## config.mk

```make
export PLATFORM = ihp-sg13g2
export DESIGN_NAME = rcounter_ctrl_flat
export DESIGN_NICKNAME = d
export VERILOG_FILES = /design/src/rtl/rcounter_ctrl_if.sv /design/src/rtl/rcounter_ctrl.sv /design/src/flat_wrapper.sv
export SDC_FILE = /design/constraint.sdc
export NUM_CORES = 1
export LEC_CHECK = 0
export BUFFER_PORTS_ARGS = -buffer_cell sg13g2_buf_2
export CAP_MARGIN = 25
export CORE_MARGIN = 30
export CORE_UTILIZATION = 30
export CTS_BUF_LIST = sg13g2_buf_16
export DETAILED_ROUTE_END_ITERATION = 8
export GPL_ROUTABILITY_DRIVEN = 0
export SLEW_MARGIN = 10
export SYNTH_ARGS = -nofsm -noshare
export SYNTH_HDL_FRONTEND = slang
export SYNTH_SLANG_ARGS = --single-unit
```

## constraint.sdc

```tcl
create_clock -name clk_core -period 3.52 [get_ports clk_core]
set_input_delay 0.704 -clock clk_core [delete_from_list [all_inputs] [get_ports clk_core]]
set_output_delay 0.704 -clock clk_core [all_outputs]
set_load 0.01 [all_outputs]
```

## src/rtl/rcounter_ctrl_if.sv

```systemverilog
// Button/time_out inputs and preset/core-control outputs of the countdown controller.
// slave = controller side, master = front-end/core side.
interface rcounter_ctrl_if;
  logic       btn_set;
  logic       btn_field;
  logic       btn_inc;
  logic       btn_start;
  logic       btn_stop;
  logic       btn_clear;
  logic       time_out;
  logic [7:0] preset_min;
  logic [7:0] preset_sec;
  logic [7:0] preset_ms_10;
  logic       core_en;
  logic       core_rst;
  logic       alarm;
  logic [1:0] edit_field;
  logic [2:0] state;

  modport slave (
    input  btn_set, btn_field, btn_inc, btn_start, btn_stop, btn_clear, time_out,
    output preset_min, preset_sec, preset_ms_10, core_en, core_rst, alarm,
           edit_field, state
  );

  modport master (
    output btn_set, btn_field, btn_inc, btn_start, btn_stop, btn_clear, time_out,
    input  preset_min, preset_sec, preset_ms_10, core_en, core_rst, alarm,
           edit_field, state
  );
endinterface

```

## src/rtl/rcounter_ctrl.sv

```systemverilog
// Countdown timer control FSM: BCD preset editing, run/pause/clear sequencing, timed alarm.
// Latency: button sampled at edge N acts in cycle N+1 (Moore outputs); no backpressure, pulses never stall.
module rcounter_ctrl #(
  parameter int         ALARM_CYCLES = 100,
  parameter logic [7:0] DEF_MIN      = 8'h01,
  parameter logic [7:0] DEF_SEC      = 8'h00,
  parameter logic [7:0] DEF_MS10     = 8'h00
) (
  input  logic           clk_core,
  input  logic           rst,
  rcounter_ctrl_if.slave io
);

  localparam logic [2:0] S_IDLE  = 3'd0;
  localparam logic [2:0] S_SET   = 3'd1;
  localparam logic [2:0] S_RUN   = 3'd2;
  localparam logic [2:0] S_PAUSE = 3'd3;
  localparam logic [2:0] S_ALARM = 3'd4;

  localparam int            CW         = (ALARM_CYCLES > 1) ? $clog2(ALARM_CYCLES) : 1;
  localparam logic [CW-1:0] ALARM_LAST = CW'(ALARM_CYCLES - 1);

  logic [2:0]    state_q, state_d;
  logic [7:0]    min_q, min_d;
  logic [7:0]    sec_q, sec_d;
  logic [7:0]    ms_q, ms_d;
  logic [1:0]    field_q, field_d;
  logic [CW-1:0] cnt_q, cnt_d;
  logic          preset_nz;

  // One-step BCD increment that wraps to 00 once the field's top value is reached.
  function automatic logic [7:0] bcd_inc(input logic [7:0] v, input logic [7:0] top);
    if (v == top)
      return 8'h00;
    else if (v[3:0] == 4'd9)
      return {v[7:4] + 4'd1, 4'd0};
    else
      return {v[7:4], v[3:0] + 4'd1};
  endfunction

  assign preset_nz = |{min_q, sec_q, ms_q};

  always_comb begin
    state_d = state_q;
    min_d   = min_q;
    sec_d   = sec_q;
    ms_d    = ms_q;
    field_d = field_q;
    cnt_d   = cnt_q;
    case (state_q)
      S_IDLE: begin
        if (io.btn_clear) begin
          state_d = S_IDLE;
        end else if (io.btn_start) begin
          if (preset_nz) state_d = S_RUN;
        end else if (io.btn_set) begin
          state_d = S_SET;
          field_d = 2'd0;
        end
      end
      S_SET: begin
        if (io.btn_clear) begin
          min_d = 8'h00;
          sec_d = 8'h00;
          ms_d  = 8'h00;
        end else if (io.btn_start) begin
          if (preset_nz) state_d = S_RUN;
        end else if (io.btn_set) begin
          state_d = S_IDLE;
        end else if (io.btn_field) begin
          field_d = (field_q == 2'd2) ? 2'd0 : field_q + 2'd1;
        end else if (io.btn_inc) begin
          case (field_q)
            2'd0:    min_d = bcd_inc(min_q, 8'h59);
            2'd1:    sec_d = bcd_inc(sec_q, 8'h59);
            2'd2:    ms_d  = bcd_inc(ms_q, 8'h99);
            default: ;
          endcase
        end
      end
      S_RUN: begin
        if (io.btn_clear) begin
          state_d = S_IDLE;
        end else if (io.time_out) begin
          state_d = S_ALARM;
          cnt_d   = '0;
        end else if (io.btn_stop) begin
          state_d = S_PAUSE;
        end
      end
      S_PAUSE: begin
        if (io.btn_clear)      state_d = S_IDLE;
        else if (io.btn_start) state_d = S_RUN;
      end
      S_ALARM: begin
        if (io.btn_clear || io.btn_stop) state_d = S_IDLE;
        else if (cnt_q == ALARM_LAST)    state_d = S_IDLE;
        else                             cnt_d   = cnt_q + CW'(1);
      end
      default: state_d = S_IDLE;
    endcase
  end

  always_ff @(posedge clk_core or negedge rst) begin
    if (!rst) begin
      state_q <= S_IDLE;
      min_q   <= DEF_MIN;
      sec_q   <= DEF_SEC;
      ms_q    <= DEF_MS10;
      field_q <= 2'd0;
      cnt_q   <= '0;
    end else begin
      state_q <= state_d;
      min_q   <= min_d;
      sec_q   <= sec_d;
      ms_q    <= ms_d;
      field_q <= field_d;
      cnt_q   <= cnt_d;
    end
  end

  assign io.preset_min   = min_q;
  assign io.preset_sec   = sec_q;
  assign io.preset_ms_10 = ms_q;
  assign io.core_en      = (state_q == S_RUN);
  assign io.core_rst     = (state_q == S_IDLE) || (state_q == S_SET);
  assign io.alarm        = (state_q == S_ALARM);
  assign io.edit_field   = field_q;
  assign io.state        = state_q;

endmodule

```

## src/flat_wrapper.sv

```systemverilog
// flat-port wrapper written by rule: the top's interface ports become plain ports
module rcounter_ctrl_flat 
#(
  parameter int         ALARM_CYCLES = 100,
  parameter logic [7:0] DEF_MIN      = 8'h01,
  parameter logic [7:0] DEF_SEC      = 8'h00,
  parameter logic [7:0] DEF_MS10     = 8'h00
)
  (clk_core, rst, io_btn_set, io_btn_field, io_btn_inc, io_btn_start, io_btn_stop, io_btn_clear, io_time_out, io_preset_min, io_preset_sec, io_preset_ms_10, io_core_en, io_core_rst, io_alarm, io_edit_field, io_state);
  rcounter_ctrl_if io_i ();
  input  logic clk_core;
  input  logic rst;
  input wire logic [$bits(io_i.btn_set)-1:0] io_btn_set;
  input wire logic [$bits(io_i.btn_field)-1:0] io_btn_field;
  input wire logic [$bits(io_i.btn_inc)-1:0] io_btn_inc;
  input wire logic [$bits(io_i.btn_start)-1:0] io_btn_start;
  input wire logic [$bits(io_i.btn_stop)-1:0] io_btn_stop;
  input wire logic [$bits(io_i.btn_clear)-1:0] io_btn_clear;
  input wire logic [$bits(io_i.time_out)-1:0] io_time_out;
  output wire logic [$bits(io_i.preset_min)-1:0] io_preset_min;
  output wire logic [$bits(io_i.preset_sec)-1:0] io_preset_sec;
  output wire logic [$bits(io_i.preset_ms_10)-1:0] io_preset_ms_10;
  output wire logic [$bits(io_i.core_en)-1:0] io_core_en;
  output wire logic [$bits(io_i.core_rst)-1:0] io_core_rst;
  output wire logic [$bits(io_i.alarm)-1:0] io_alarm;
  output wire logic [$bits(io_i.edit_field)-1:0] io_edit_field;
  output wire logic [$bits(io_i.state)-1:0] io_state;
  assign io_i.btn_set = io_btn_set;
  assign io_i.btn_field = io_btn_field;
  assign io_i.btn_inc = io_btn_inc;
  assign io_i.btn_start = io_btn_start;
  assign io_i.btn_stop = io_btn_stop;
  assign io_i.btn_clear = io_btn_clear;
  assign io_i.time_out = io_time_out;
  assign io_preset_min = io_i.preset_min;
  assign io_preset_sec = io_i.preset_sec;
  assign io_preset_ms_10 = io_i.preset_ms_10;
  assign io_core_en = io_i.core_en;
  assign io_core_rst = io_i.core_rst;
  assign io_alarm = io_i.alarm;
  assign io_edit_field = io_i.edit_field;
  assign io_state = io_i.state;
  rcounter_ctrl #(.ALARM_CYCLES(ALARM_CYCLES), .DEF_MIN(DEF_MIN), .DEF_SEC(DEF_SEC), .DEF_MS10(DEF_MS10)) u_core (.clk_core(clk_core), .rst(rst), .io(io_i));
endmodule
```

==> results.md, run 1 <==
### Power and ir drop
- 0.296 — portion of total power attributed to the clock network
- 0.250 — Logic pwr share
- 1.28 mW — cell internal power dissipation
- 361 nW/µm² — power density normalized to cell area
- 544 nW — Static Leakage
- 0.474 mW — switching power of the nets
- 0.271 — switching part of the total power
- 0.454 — relative contribution of sequential cells to total power
- 4710 µV — Worst VDD drop

### Final layout
- 0.370 — core utilization of the finished layout
- 2080 µm² — area taken by multi-input logic gates
- 339 — # nets final
- 0 — antenna fix cells
- sg13g2_buf_2 (40), sg13g2_dfrbpq_1 (36), sg13g2_nor2_1 (31) — commonest non-fill, non-tap cells in the layout
- 0.175 — fraction of final layout cells sized beyond drive strength 1
- 1760 µm² — sequential cell area in the final layout
- 843 — count of filler cells inserted in the layout
- 20.0% — synth-to-layout area growth
- sg13g2_buf_2 — leading cell type in the layout, fill and taps excluded

### Global route
- 2131 — vias in the first global route
- 0 — GRT Residual Overflow
- 0.0386 — combined global-route utilization of all metal layers
- 13.6 mm — global-route wire length before repair
- 0 — number of antenna violations at the first check in global routing
- 9 — largest net degree at the start of global routing

### Timing
- 1.86 ns — shortest clock period the worst path allows after layout
- 0.00318 ns — Fin Clk Skew
- 536 MHz — maximum frequency from static timing analysis
- 0 — number of setup violations in the final report
- 0 ns — final setup TNS
- 0.530 — final critical-path share of the clock period
- 1.66 ns — Setup WS post-layout
- 0.356 ns — worst slew pin tran
- 0 — final hold vios
- false — setup repair after global routing missed its margin
- 0 — Max Slew Vio Count
- 0.304 ns — hold slack final
- 0 — number of max-fanout violations in the final report
- 0.858 — Rel. slew slack

### Synth
- 14.9 µm² — synthesized area per cell
- 280 — net count after synthesis
- 4040 µm² — combined area of all synthesized cells
- 34 — count of distinct cell types in the synthesized netlist
- 0.437 — share of the yosys chip area belonging to registers
- 1 — count of yosys warnings during synthesis
- 271 — instance count of the mapped netlist
- 36 — number of flip-flops and latches in the synthesized netlist

### Clock tree
- 0.16 ns — clock latency reported for the late side of the worst-skew pair
- 0 — post-CTS repair timing setup buffer count
- built — CTS tree
- 0.02 ns — Worst-path clk slew
- 0 — count of hold-fix buffers inserted at cts
- 0 — number of gates resized after cts
- 2 — Clock Tree Buf Depth
- 3 — H-tree Lvls
- 9 — TritonCTS Buffers
- sg13g2_buf_16 — Root Buffer Master
- 36 — clk sink count

### Hold path
- register to register — Tightest Hold Check Type
- 1 — cell depth of the worst min-delay path
- u_core.cnt_q[5] — min-delay src
- u_core.cnt_q[5] — hold endpoint

### Place
- 40 — count of buffers inserted at the top-level ports
- 1.48 ns — pre-CTS WS
- 6.90 mm — half-perimeter wire length after placement

### Detailed routing
- 2074 — total via count in the routed design
- 8.76 mm — total detailed-routing wirelength
- 4 — DR pass1 iterations
- 26.4 µm — Avg WL per Cell
- 0 — ANT nets after route
- 91 — violation count after the first detailed-routing iteration
- 0 — residual DRC count
- 6.25 — number of vias per cell

### Run status
- completed — result of the run

### Floorplan
- 41 — I/O pin count
- 0 — tap cells
- 0.308 — effective utilization at floorplan
- 30 — number of standard-cell rows in the floorplan
- 176 µm — Horiz. Die Dim
- 31000 µm² — die area
- 176 µm — vertical die dimension
- 13100 µm² — placeable core region

### Critical path
- primary input — sort of element at the start of the critical path
- register — Critical Path End Type
- 3.56 ns — data required time at the worst endpoint
- 8 — crit-path max FO
- u_core.io.state[1] — origin of the critical flop-to-flop path
- 1.98 ns — slack of the worst reg-to-reg path
- primary input to register — critical path type
- 6 — FF-to-FF path depth
- 1.91 ns — Critical Path AT
- u_core.io.state[0] — reg-to-reg critical path endpoint

### Run
- 0 — max-cap violation count

-- critical path, cell delays in order --
cell and delay (ns):
sg13g2_buf_2 0.07, sg13g2_buf_1 0.15, sg13g2_nor2_1 0.07, sg13g2_mux2_2 0.15, sg13g2_a21o_1 0.12, sg13g2_a221oi_1 0.32
sg13g2_mux2_1 0.23, sg13g2_a21o_1 0.10
-- cells in the mapped netlist --
| cell | instances | area share |
|---|---|---|
| sg13g2_a21oi_1 | 9 | 0.020 |
| sg13g2_and3_1 | 4 | 0.013 |
| sg13g2_or2_2 | 1 | 0.0027 |
| sg13g2_buf_16 | 1 | 0.011 |
| sg13g2_nor4_1 | 10 | 0.027 |
| sg13g2_nor2_1 | 31 | 0.056 |
| sg13g2_buf_2 | 2 | 0.0045 |
| sg13g2_and4_2 | 1 | 0.0040 |
| sg13g2_and2_1 | 10 | 0.022 |
| sg13g2_nand3b_1 | 1 | 0.0031 |
| sg13g2_or3_1 | 1 | 0.0031 |
| sg13g2_inv_1 | 20 | 0.027 |
| sg13g2_nand2_2 | 2 | 0.0054 |
| sg13g2_nor3_1 | 9 | 0.020 |
| sg13g2_a21o_1 | 7 | 0.022 |
| sg13g2_and4_1 | 1 | 0.0036 |
| sg13g2_mux2_1 | 6 | 0.027 |
| sg13g2_dfrbpq_1 | 36 | 0.44 |
| sg13g2_or2_1 | 2 | 0.0045 |
| sg13g2_or3_2 | 1 | 0.0036 |
| sg13g2_nand3_1 | 16 | 0.036 |
| sg13g2_nand2b_1 | 9 | 0.020 |
| sg13g2_mux2_2 | 1 | 0.0049 |
| sg13g2_a22oi_1 | 2 | 0.0054 |
| sg13g2_buf_1 | 3 | 0.0054 |
| sg13g2_nor2b_1 | 12 | 0.027 |
| sg13g2_nand2_1 | 16 | 0.029 |
| sg13g2_xnor2_1 | 6 | 0.022 |
| sg13g2_nor2_2 | 3 | 0.0081 |
| sg13g2_o21ai_1 | 29 | 0.065 |
| sg13g2_a221oi_1 | 2 | 0.0072 |
| sg13g2_or4_1 | 5 | 0.018 |
| sg13g2_nand4_1 | 8 | 0.022 |
| sg13g2_xor2_1 | 4 | 0.014 |
-- stage by stage --
step / power [mW] / instance area [µm²] / std cells
after CTS: 1.77 / 4850 / 332
after floorplan: 1.08 / 4040 / 271
after global placement: 1.24 / 4420 / 319
after global routing: 1.85 / 4850 / 332
final: 1.75 / 4850 / 332
after detailed placement: 1.24 / 4420 / 319
-- kinds of logic after synthesis --
| kind of cell | share of synthesized area |
|---|---|
| xor+xnor | 0.0359 |
| compound gates | 0.120 |
| simple gates | 0.327 |
| buf+inv | 0.0481 |
| flops | 0.437 |
| mux | 0.0319 |
-- metal layers --
metal / global-route usage / up-vias / wire [µm]
Metal4: 0 / 0 / 203
Metal3: 0.0591 / 41 / 3670
Metal5: 0 / - / 0
Metal1: - / 1098 / -
Metal2: 0.0999 / 935 / 4880
-- worst max path at each step --
stage / start / to / cells past startpoint
2_1_floorplan: io_btn_start / u_core.io.state[0] / 6
3_3_place_gp: io_btn_clear / u_core.io.state[0] / 8
3_5_place_dp: io_btn_clear / u_core.io.state[0] / 8
4_1_cts: io_btn_clear / u_core.io.state[0] / 8
5_1_grt: io_btn_clear / u_core.cnt_q[5] / 8
6_report: io_btn_clear / u_core.io.state[0] / 8
-- cell type report --
cell class,count,area share
clock inverter,4,0.00449
timing repair buffer,54,0.0958
multi-input combinational,209,0.429
clock buffer,9,0.0842
sequential,36,0.364
inverter,20,0.0225
-- sequential cells by signal, summed over array words and instances (netlist names) --
signal                  count
u_core.io.preset_min        8
u_core.io.preset_ms_10      8
u_core.io.preset_sec        8
u_core.cnt_q                7
u_core.io.state             3
u_core.io.edit_field        2
-- power by group through the flow --
stage / clock network [mW] / registers [mW] / logic [mW]
after CTS: 0.526 / 0.797 / 0.447
after detailed placement: 0 / 0.801 / 0.442
after floorplan: 0 / 0.795 / 0.284
after global placement: 0 / 0.796 / 0.441
final: 0.518 / 0.795 / 0.438
after global routing: 0.543 / 0.809 / 0.494
No activity file was read; power rests on OpenSTA's default activity.
==> run 2: changes to the inputs <==
clock period = 1.6 ns   (was 3.52 ns; I/O delays follow)
==> run 2 against run 1 <==
  * Hold slack barely moved
  * Via count up 0.53%
  * Global-route usage hardly changed
  * Power grew 120%
==> results.md, run 2 (same netlist as run 1, synthesis figures left out) <==
### Floorplan
- 30 — number of standard-cell rows in the floorplan, unchanged
- 176 µm — vertical die dimension, unchanged
- 0.308 — effective utilization at floorplan, unchanged
- 41 — I/O pin count, unchanged
- 176 µm — Horiz. Die Dim, unchanged
- 0 — tap cells, unchanged
- 31000 µm² — die area, unchanged
- 13100 µm² — placeable core region, unchanged

### Final layout
- 346 — # nets final, was 339
- 0.374 — core utilization of the finished layout, was 0.370
- 1760 µm² — sequential cell area in the final layout, unchanged
- 860 — count of filler cells inserted in the layout, was 843
- 2080 µm² — area taken by multi-input logic gates, unchanged
- sg13g2_buf_2 (42), sg13g2_dfrbpq_1 (36), sg13g2_nor2_1 (31) — commonest non-fill, non-tap cells in the layout, was sg13g2_buf_2 (40), sg13g2_dfrbpq_1 (36), sg13g2_nor2_1 (31)
- sg13g2_buf_2 — leading cell type in the layout, fill and taps excluded, unchanged
- 21.4% — synth-to-layout area growth, was 20.0%
- 0 — antenna fix cells, unchanged
- 0.177 — fraction of final layout cells sized beyond drive strength 1, was 0.175

### Global route
- 13.7 mm — global-route wire length before repair, was 13.6 mm
- 0 — GRT Residual Overflow, unchanged
- 9 — largest net degree at the start of global routing, unchanged
- 2071 — vias in the first global route, was 2131
- 0.0388 — combined global-route utilization of all metal layers, was 0.0386
- 0 — number of antenna violations at the first check in global routing, unchanged

### Clock tree
- 2 — Clock Tree Buf Depth, unchanged
- 0.02 ns — Worst-path clk slew, about the same
- 0 — count of hold-fix buffers inserted at cts, unchanged
- 0.16 ns — clock latency reported for the late side of the worst-skew pair, about the same
- 0 — post-CTS repair timing setup buffer count, unchanged
- 9 — TritonCTS Buffers, unchanged
- 36 — clk sink count, unchanged
- 0 — number of gates resized after cts, unchanged
- built — CTS tree, unchanged
- 3 — H-tree Lvls, unchanged
- sg13g2_buf_16 — Root Buffer Master, unchanged

### Power and ir drop
- 535 nW — Static Leakage, was 544 nW
- 786 nW/µm² — power density normalized to cell area, was 361 nW/µm²
- 8320 µV — Worst VDD drop, was 4710 µV
- 3.85 mW — total power, was 1.75 mW

### Critical path
- u_core.io.state[1] — origin of the critical flop-to-flop path, unchanged
- register to register — critical path type, was primary input to register
- 8 — FF-to-FF path depth, was 6
- 7 — crit-path max FO, was 8
- 0.19 ns — slack of the worst reg-to-reg path, was 1.98 ns
- 1.44 ns — Critical Path AT, was 1.91 ns
- register — Critical Path End Type, unchanged
- 1.63 ns — data required time at the worst endpoint, was 3.56 ns
- u_core.cnt_q[5] — reg-to-reg critical path endpoint, was u_core.io.state[0]
- register — sort of element at the start of the critical path, was primary input

### Timing
- 711 MHz — maximum frequency from static timing analysis
- 0.00271 ns — Fin Clk Skew, was 0.00318 ns
- 1.41 ns — shortest clock period the worst path allows after layout
- 0.879 — final critical-path share of the clock period
- 0 — number of setup violations in the final report, unchanged
- 0.361 ns — worst slew pin tran, was 0.356 ns
- 0.856 — Rel. slew slack, was 0.858
- 0 — Max Slew Vio Count, unchanged
- 0 — final hold vios, unchanged
- 0 ns — final setup TNS, unchanged
- false — setup repair after global routing missed its margin, unchanged
- 0 — number of max-fanout violations in the final report, unchanged

### Detailed routing
- 8.78 mm — total detailed-routing wirelength, was 8.76 mm
- 104 — violation count after the first detailed-routing iteration, was 91
- 25.9 µm — Avg WL per Cell, was 26.4 µm
- 4 — DR pass1 iterations, unchanged
- 0 — residual DRC count, unchanged
- 6.15 — number of vias per cell, was 6.25
- 2085 — total via count in the routed design, was 2074
- 0 — ANT nets after route, unchanged

### Run
- 0 — max-cap violation count, unchanged

### Hold path
- u_core.cnt_q[5] — hold endpoint, unchanged
- register to register — Tightest Hold Check Type, unchanged
- u_core.cnt_q[5] — min-delay src, unchanged
- 1 — cell depth of the worst min-delay path, unchanged

### Run status
- completed — result of the run, unchanged

### Place
- 40 — count of buffers inserted at the top-level ports, unchanged
- 6.99 mm — half-perimeter wire length after placement, was 6.90 mm

-- run 2: cell types whose count changed in the layout (fill, tap and decap cells not counted) --
cell / delta
sg13g2_buf_1: +5
sg13g2_buf_2: +2
-- run 2: how the worst max path moves through the flow --
stage / from / end / slack [ns] / cells after the start
detailed placement: io_btn_clear / u_core.io.preset_min[2] / 0.13 / 8
finish: u_core.io.state[1] / u_core.cnt_q[5] / 0.19 / 8
global route: u_core.io.state[1] / u_core.cnt_q[5] / 0.04 / 8
global placement: io_btn_clear / u_core.io.preset_min[2] / 0.12 / 8
floorplan: io_btn_start / u_core.io.state[0] / 0.31 / 6
CTS: u_core.io.state[1] / u_core.cnt_q[5] / 0.20 / 8
-- run 2: cell type report --
class,count,share of cell area
inverters,20,0.0222
multi-input cells,209,0.425
clock inverters,4,0.00444
flip-flops and latches,36,0.360
repair buffers,61,0.106
clock buffers,9,0.0833
-- run 2: report_power, final --
part / internal (mW) / total (mW) / switching [mW]
logic: 0.451 / 0.972 / 0.521
registers: 1.54 / 1.75 / 0.203
clock network: 0.823 / 1.13 / 0.310
-- run 2: critical path, cell delays in order (launching register included) --
cell             delay, ns
sg13g2_dfrbpq_1       0.23
sg13g2_buf_1          0.16
sg13g2_nor2_2         0.08
sg13g2_nand4_1        0.16
sg13g2_o21ai_1        0.12
sg13g2_buf_1          0.17
sg13g2_nand2_2        0.10
sg13g2_or3_1          0.16
sg13g2_o21ai_1        0.09
-- run 2: per-stage QoR --
stage	setup slack (ns)	std cells	hold slack, ns	cell area, µm²
after detailed placement	0.126	326	0.298	4470
after global placement	0.117	326	0.298	4470
final	0.193	339	0.304	4900
after global routing	0.0381	339	0.311	4900
after CTS	0.202	339	0.305	4900
after floorplan	0.309	271	0.269	4040
-- run 2: metal layers --
layer   vias to the layer above  track usage  wire, µm
Metal4                        0            0       217
Metal1                     1116            -         -
Metal2                      932        0.103      4950
Metal5                        -            0         0
Metal3                       37       0.0577      3610
==> run 3: changes to the inputs <==
CAP_MARGIN = not set   (was 25)
CORE_UTILIZATION = 51   (was 30)
PLACE_DENSITY = 0.77   (was not set)
==> run 3 against run 2 <==
  * Largest cell class unchanged
  * Sequential share of layout area rose by 0.19 points
  * Critical path depth is 2 lower
  * Sequential power hardly changed
==> results.md, run 3 (same netlist as run 1, synthesis figures left out) <==
### Run status
- completed — result of the run, unchanged

### Clock tree
- 0 — number of gates resized after cts, unchanged
- 3 — H-tree Lvls, unchanged
- 0 — post-CTS repair timing setup buffer count, unchanged
- 0 — count of hold-fix buffers inserted at cts, unchanged
- 0.16 ns — clock latency reported for the late side of the worst-skew pair, about the same
- 9 — TritonCTS Buffers, unchanged
- built — CTS tree, unchanged
- 36 — clk sink count, unchanged
- 0.02 ns — Worst-path clk slew, about the same
- sg13g2_buf_16 — Root Buffer Master, unchanged
- 2 — Clock Tree Buf Depth, unchanged

### Critical path
- nor2b_1 -> and4_1 -> or2_1 -> nand3_1 -> mux2_1 -> nor2b_1 — worst path cell trace, was buf_1 -> nor2_2 -> nand4_1 -> o21ai_1 -> buf_1 -> nand2_2 -> or3_1 -> o21ai_1
- u_core.io.preset_ms_10[3] — origin of the critical flop-to-flop path, was u_core.io.state[1]
- 0.21 ns — slack of the worst reg-to-reg path, was 0.19 ns
- 0.25 ns — Slowest Stage Delay on Critical Path, was 0.23 ns
- simple AND/OR/NAND/NOR gates — family with the most delay on the worst path, unchanged
- 1.43 ns — Critical Path AT, was 1.44 ns
- register to register — critical path type, unchanged
- 0 — number of buffer and inverter instances along the worst setup path, was 2
- 1.63 ns — data required time at the worst endpoint, about the same
- u_core.io.preset_ms_10[5] — reg-to-reg critical path endpoint, was u_core.cnt_q[5]
- 6 — crit-path max FO, was 7
- register — Critical Path End Type, unchanged
- register — sort of element at the start of the critical path, unchanged
- sg13g2_dfrbpq_1 — Worst path slowest cell, unchanged
- sg13g2_nor2b_1 — most frequent cell on the critical path
- 6 — FF-to-FF path depth, was 8

### Hold path
- u_core.cnt_q[5] — hold endpoint, unchanged
- register to register — Tightest Hold Check Type, unchanged
- 1 — cell depth of the worst min-delay path, unchanged
- u_core.cnt_q[5] — min-delay src, unchanged

### Timing
- 0.866 — Rel. slew slack, was 0.856
- false — setup repair after global routing missed its margin, unchanged
- 0.870 — final critical-path share of the clock period, was 0.879
- 0 — final hold vios, unchanged
- 0 — Max Slew Vio Count, unchanged
- 0.208 ns — Setup WS post-layout, was 0.193 ns
- 0.296 ns — hold slack final, was 0.304 ns
- 0.335 ns — worst slew pin tran, was 0.361 ns
- 0 ns — final setup TNS, unchanged
- 718 MHz — maximum frequency from static timing analysis, was 711 MHz
- 0 — number of setup violations in the final report, unchanged
- 0 — number of max-fanout violations in the final report, unchanged
- 1.39 ns — shortest clock period the worst path allows after layout, was 1.41 ns
- 0.00388 ns — Fin Clk Skew, was 0.00271 ns

### Final layout
- sg13g2_buf_2 — leading cell type in the layout, fill and taps excluded, unchanged
- 0.173 — fraction of final layout cells sized beyond drive strength 1, was 0.177
- 0.635 — core utilization of the finished layout, was 0.374
- 0 — antenna fix cells, unchanged
- 343 — # nets final, was 346
- 20.8% — synth-to-layout area growth, was 21.4%
- sg13g2_buf_2 (40), sg13g2_dfrbpq_1 (36), sg13g2_nor2_1 (31) — commonest non-fill, non-tap cells in the layout, was sg13g2_buf_2 (42), sg13g2_dfrbpq_1 (36), sg13g2_nor2_1 (31)

### Global route
- 9 — largest net degree at the start of global routing, unchanged
- 0 — number of antenna violations at the first check in global routing, unchanged
- 13.5 mm — global-route wire length before repair, was 13.7 mm
- 2063 — vias in the first global route, was 2071
- 0 — GRT Residual Overflow, unchanged
- 0.0547 — combined global-route utilization of all metal layers, was 0.0388

### Detailed routing
- 0 — ANT nets after route, unchanged
- 8.86 mm — total detailed-routing wirelength, was 8.78 mm
- 223 — violation count after the first detailed-routing iteration, was 104
- 6.54 — number of vias per cell, was 6.15
- 0 — residual DRC count, unchanged
- 2197 — total via count in the routed design, was 2085
- 26.4 µm — Avg WL per Cell, was 25.9 µm
- 4 — DR pass1 iterations, unchanged

### Place
- 6.76 mm — half-perimeter wire length after placement, was 6.99 mm
- 0.110 ns — pre-CTS WS, was 0.126 ns
- 40 — count of buffers inserted at the top-level ports, unchanged

### Floorplan
- 41 — I/O pin count, unchanged
- 0.526 — effective utilization at floorplan, was 0.308
- 149 µm — Horiz. Die Dim, was 176 µm
- 22200 µm² — die area, was 31000 µm²
- 149 µm — vertical die dimension, was 176 µm
- 7680 µm² — placeable core region, was 13100 µm²
- 0 — tap cells, unchanged
- 23 — number of standard-cell rows in the floorplan, was 30

### Power and ir drop
- 0.455 — relative contribution of sequential cells to total power, was 0.454
- 0.295 — portion of total power attributed to the clock network, was 0.294
- 0.272 — switching part of the total power, was 0.268
- 0.249 — Logic pwr share, was 0.252
- 792 nW/µm² — power density normalized to cell area, was 786 nW/µm²
- 1.05 mW — switching power of the nets, was 1.03 mW
- 203 nW — Static Leakage, was 535 nW
- 2.81 mW — cell internal power dissipation, was 2.82 mW
- 6570 µV — Worst VDD drop, was 8320 µV

### Run
- 0 — max-cap violation count, unchanged

## run 3: metal layers
layer   GRT usage  routed length [µm]
Metal2      0.150                5050
Metal3     0.0771                3620
Metal5          0                  27
Metal4          0                 170
## run 3: worst max path at each step
stage | startpoint | endpoint | slack, ns | depth (start not counted)
4_1_cts | u_core.io.preset_ms_10[3] | u_core.io.preset_ms_10[5] | 0.22 | 6
2_1_floorplan | io_btn_start | u_core.io.state[0] | 0.31 | 6
3_5_place_dp | io_btn_clear | u_core.io.preset_ms_10[3] | 0.11 | 8
6_report | u_core.io.preset_ms_10[3] | u_core.io.preset_ms_10[5] | 0.21 | 6
5_1_grt | u_core.io.preset_ms_10[3] | u_core.io.preset_ms_10[5] | 0.12 | 6
3_3_place_gp | io_btn_clear | u_core.cnt_q[5] | 0.16 | 7
## run 3: power groups by stage
stage               registers (mW)  clock network, mW  logic, mW
floorplan                     1.75                  0      0.625
global route                  1.78               1.18       1.07
CTS                           1.76               1.15      0.973
global placement              1.76                  0      0.947
finish                        1.76               1.14      0.962
detailed placement            1.76                  0      0.962
## run 3: per-stage QoR
stage	instance area, µm²	cells	total power, mW
after floorplan	4040	271	2.37
after global placement	4450	323	2.71
after detailed placement	4450	323	2.73
after CTS	4880	336	3.88
after global routing	4880	336	4.04
final	4880	336	3.86
## run 3: final cells by class
class                      count  area (µm²)
clock buffer                   9         408
multi-input combinational    209        2080
inverter                      20         109
fill                         414        2800
sequential                    36        1760
timing repair buffer          58         494
clock inverter                 4        21.8
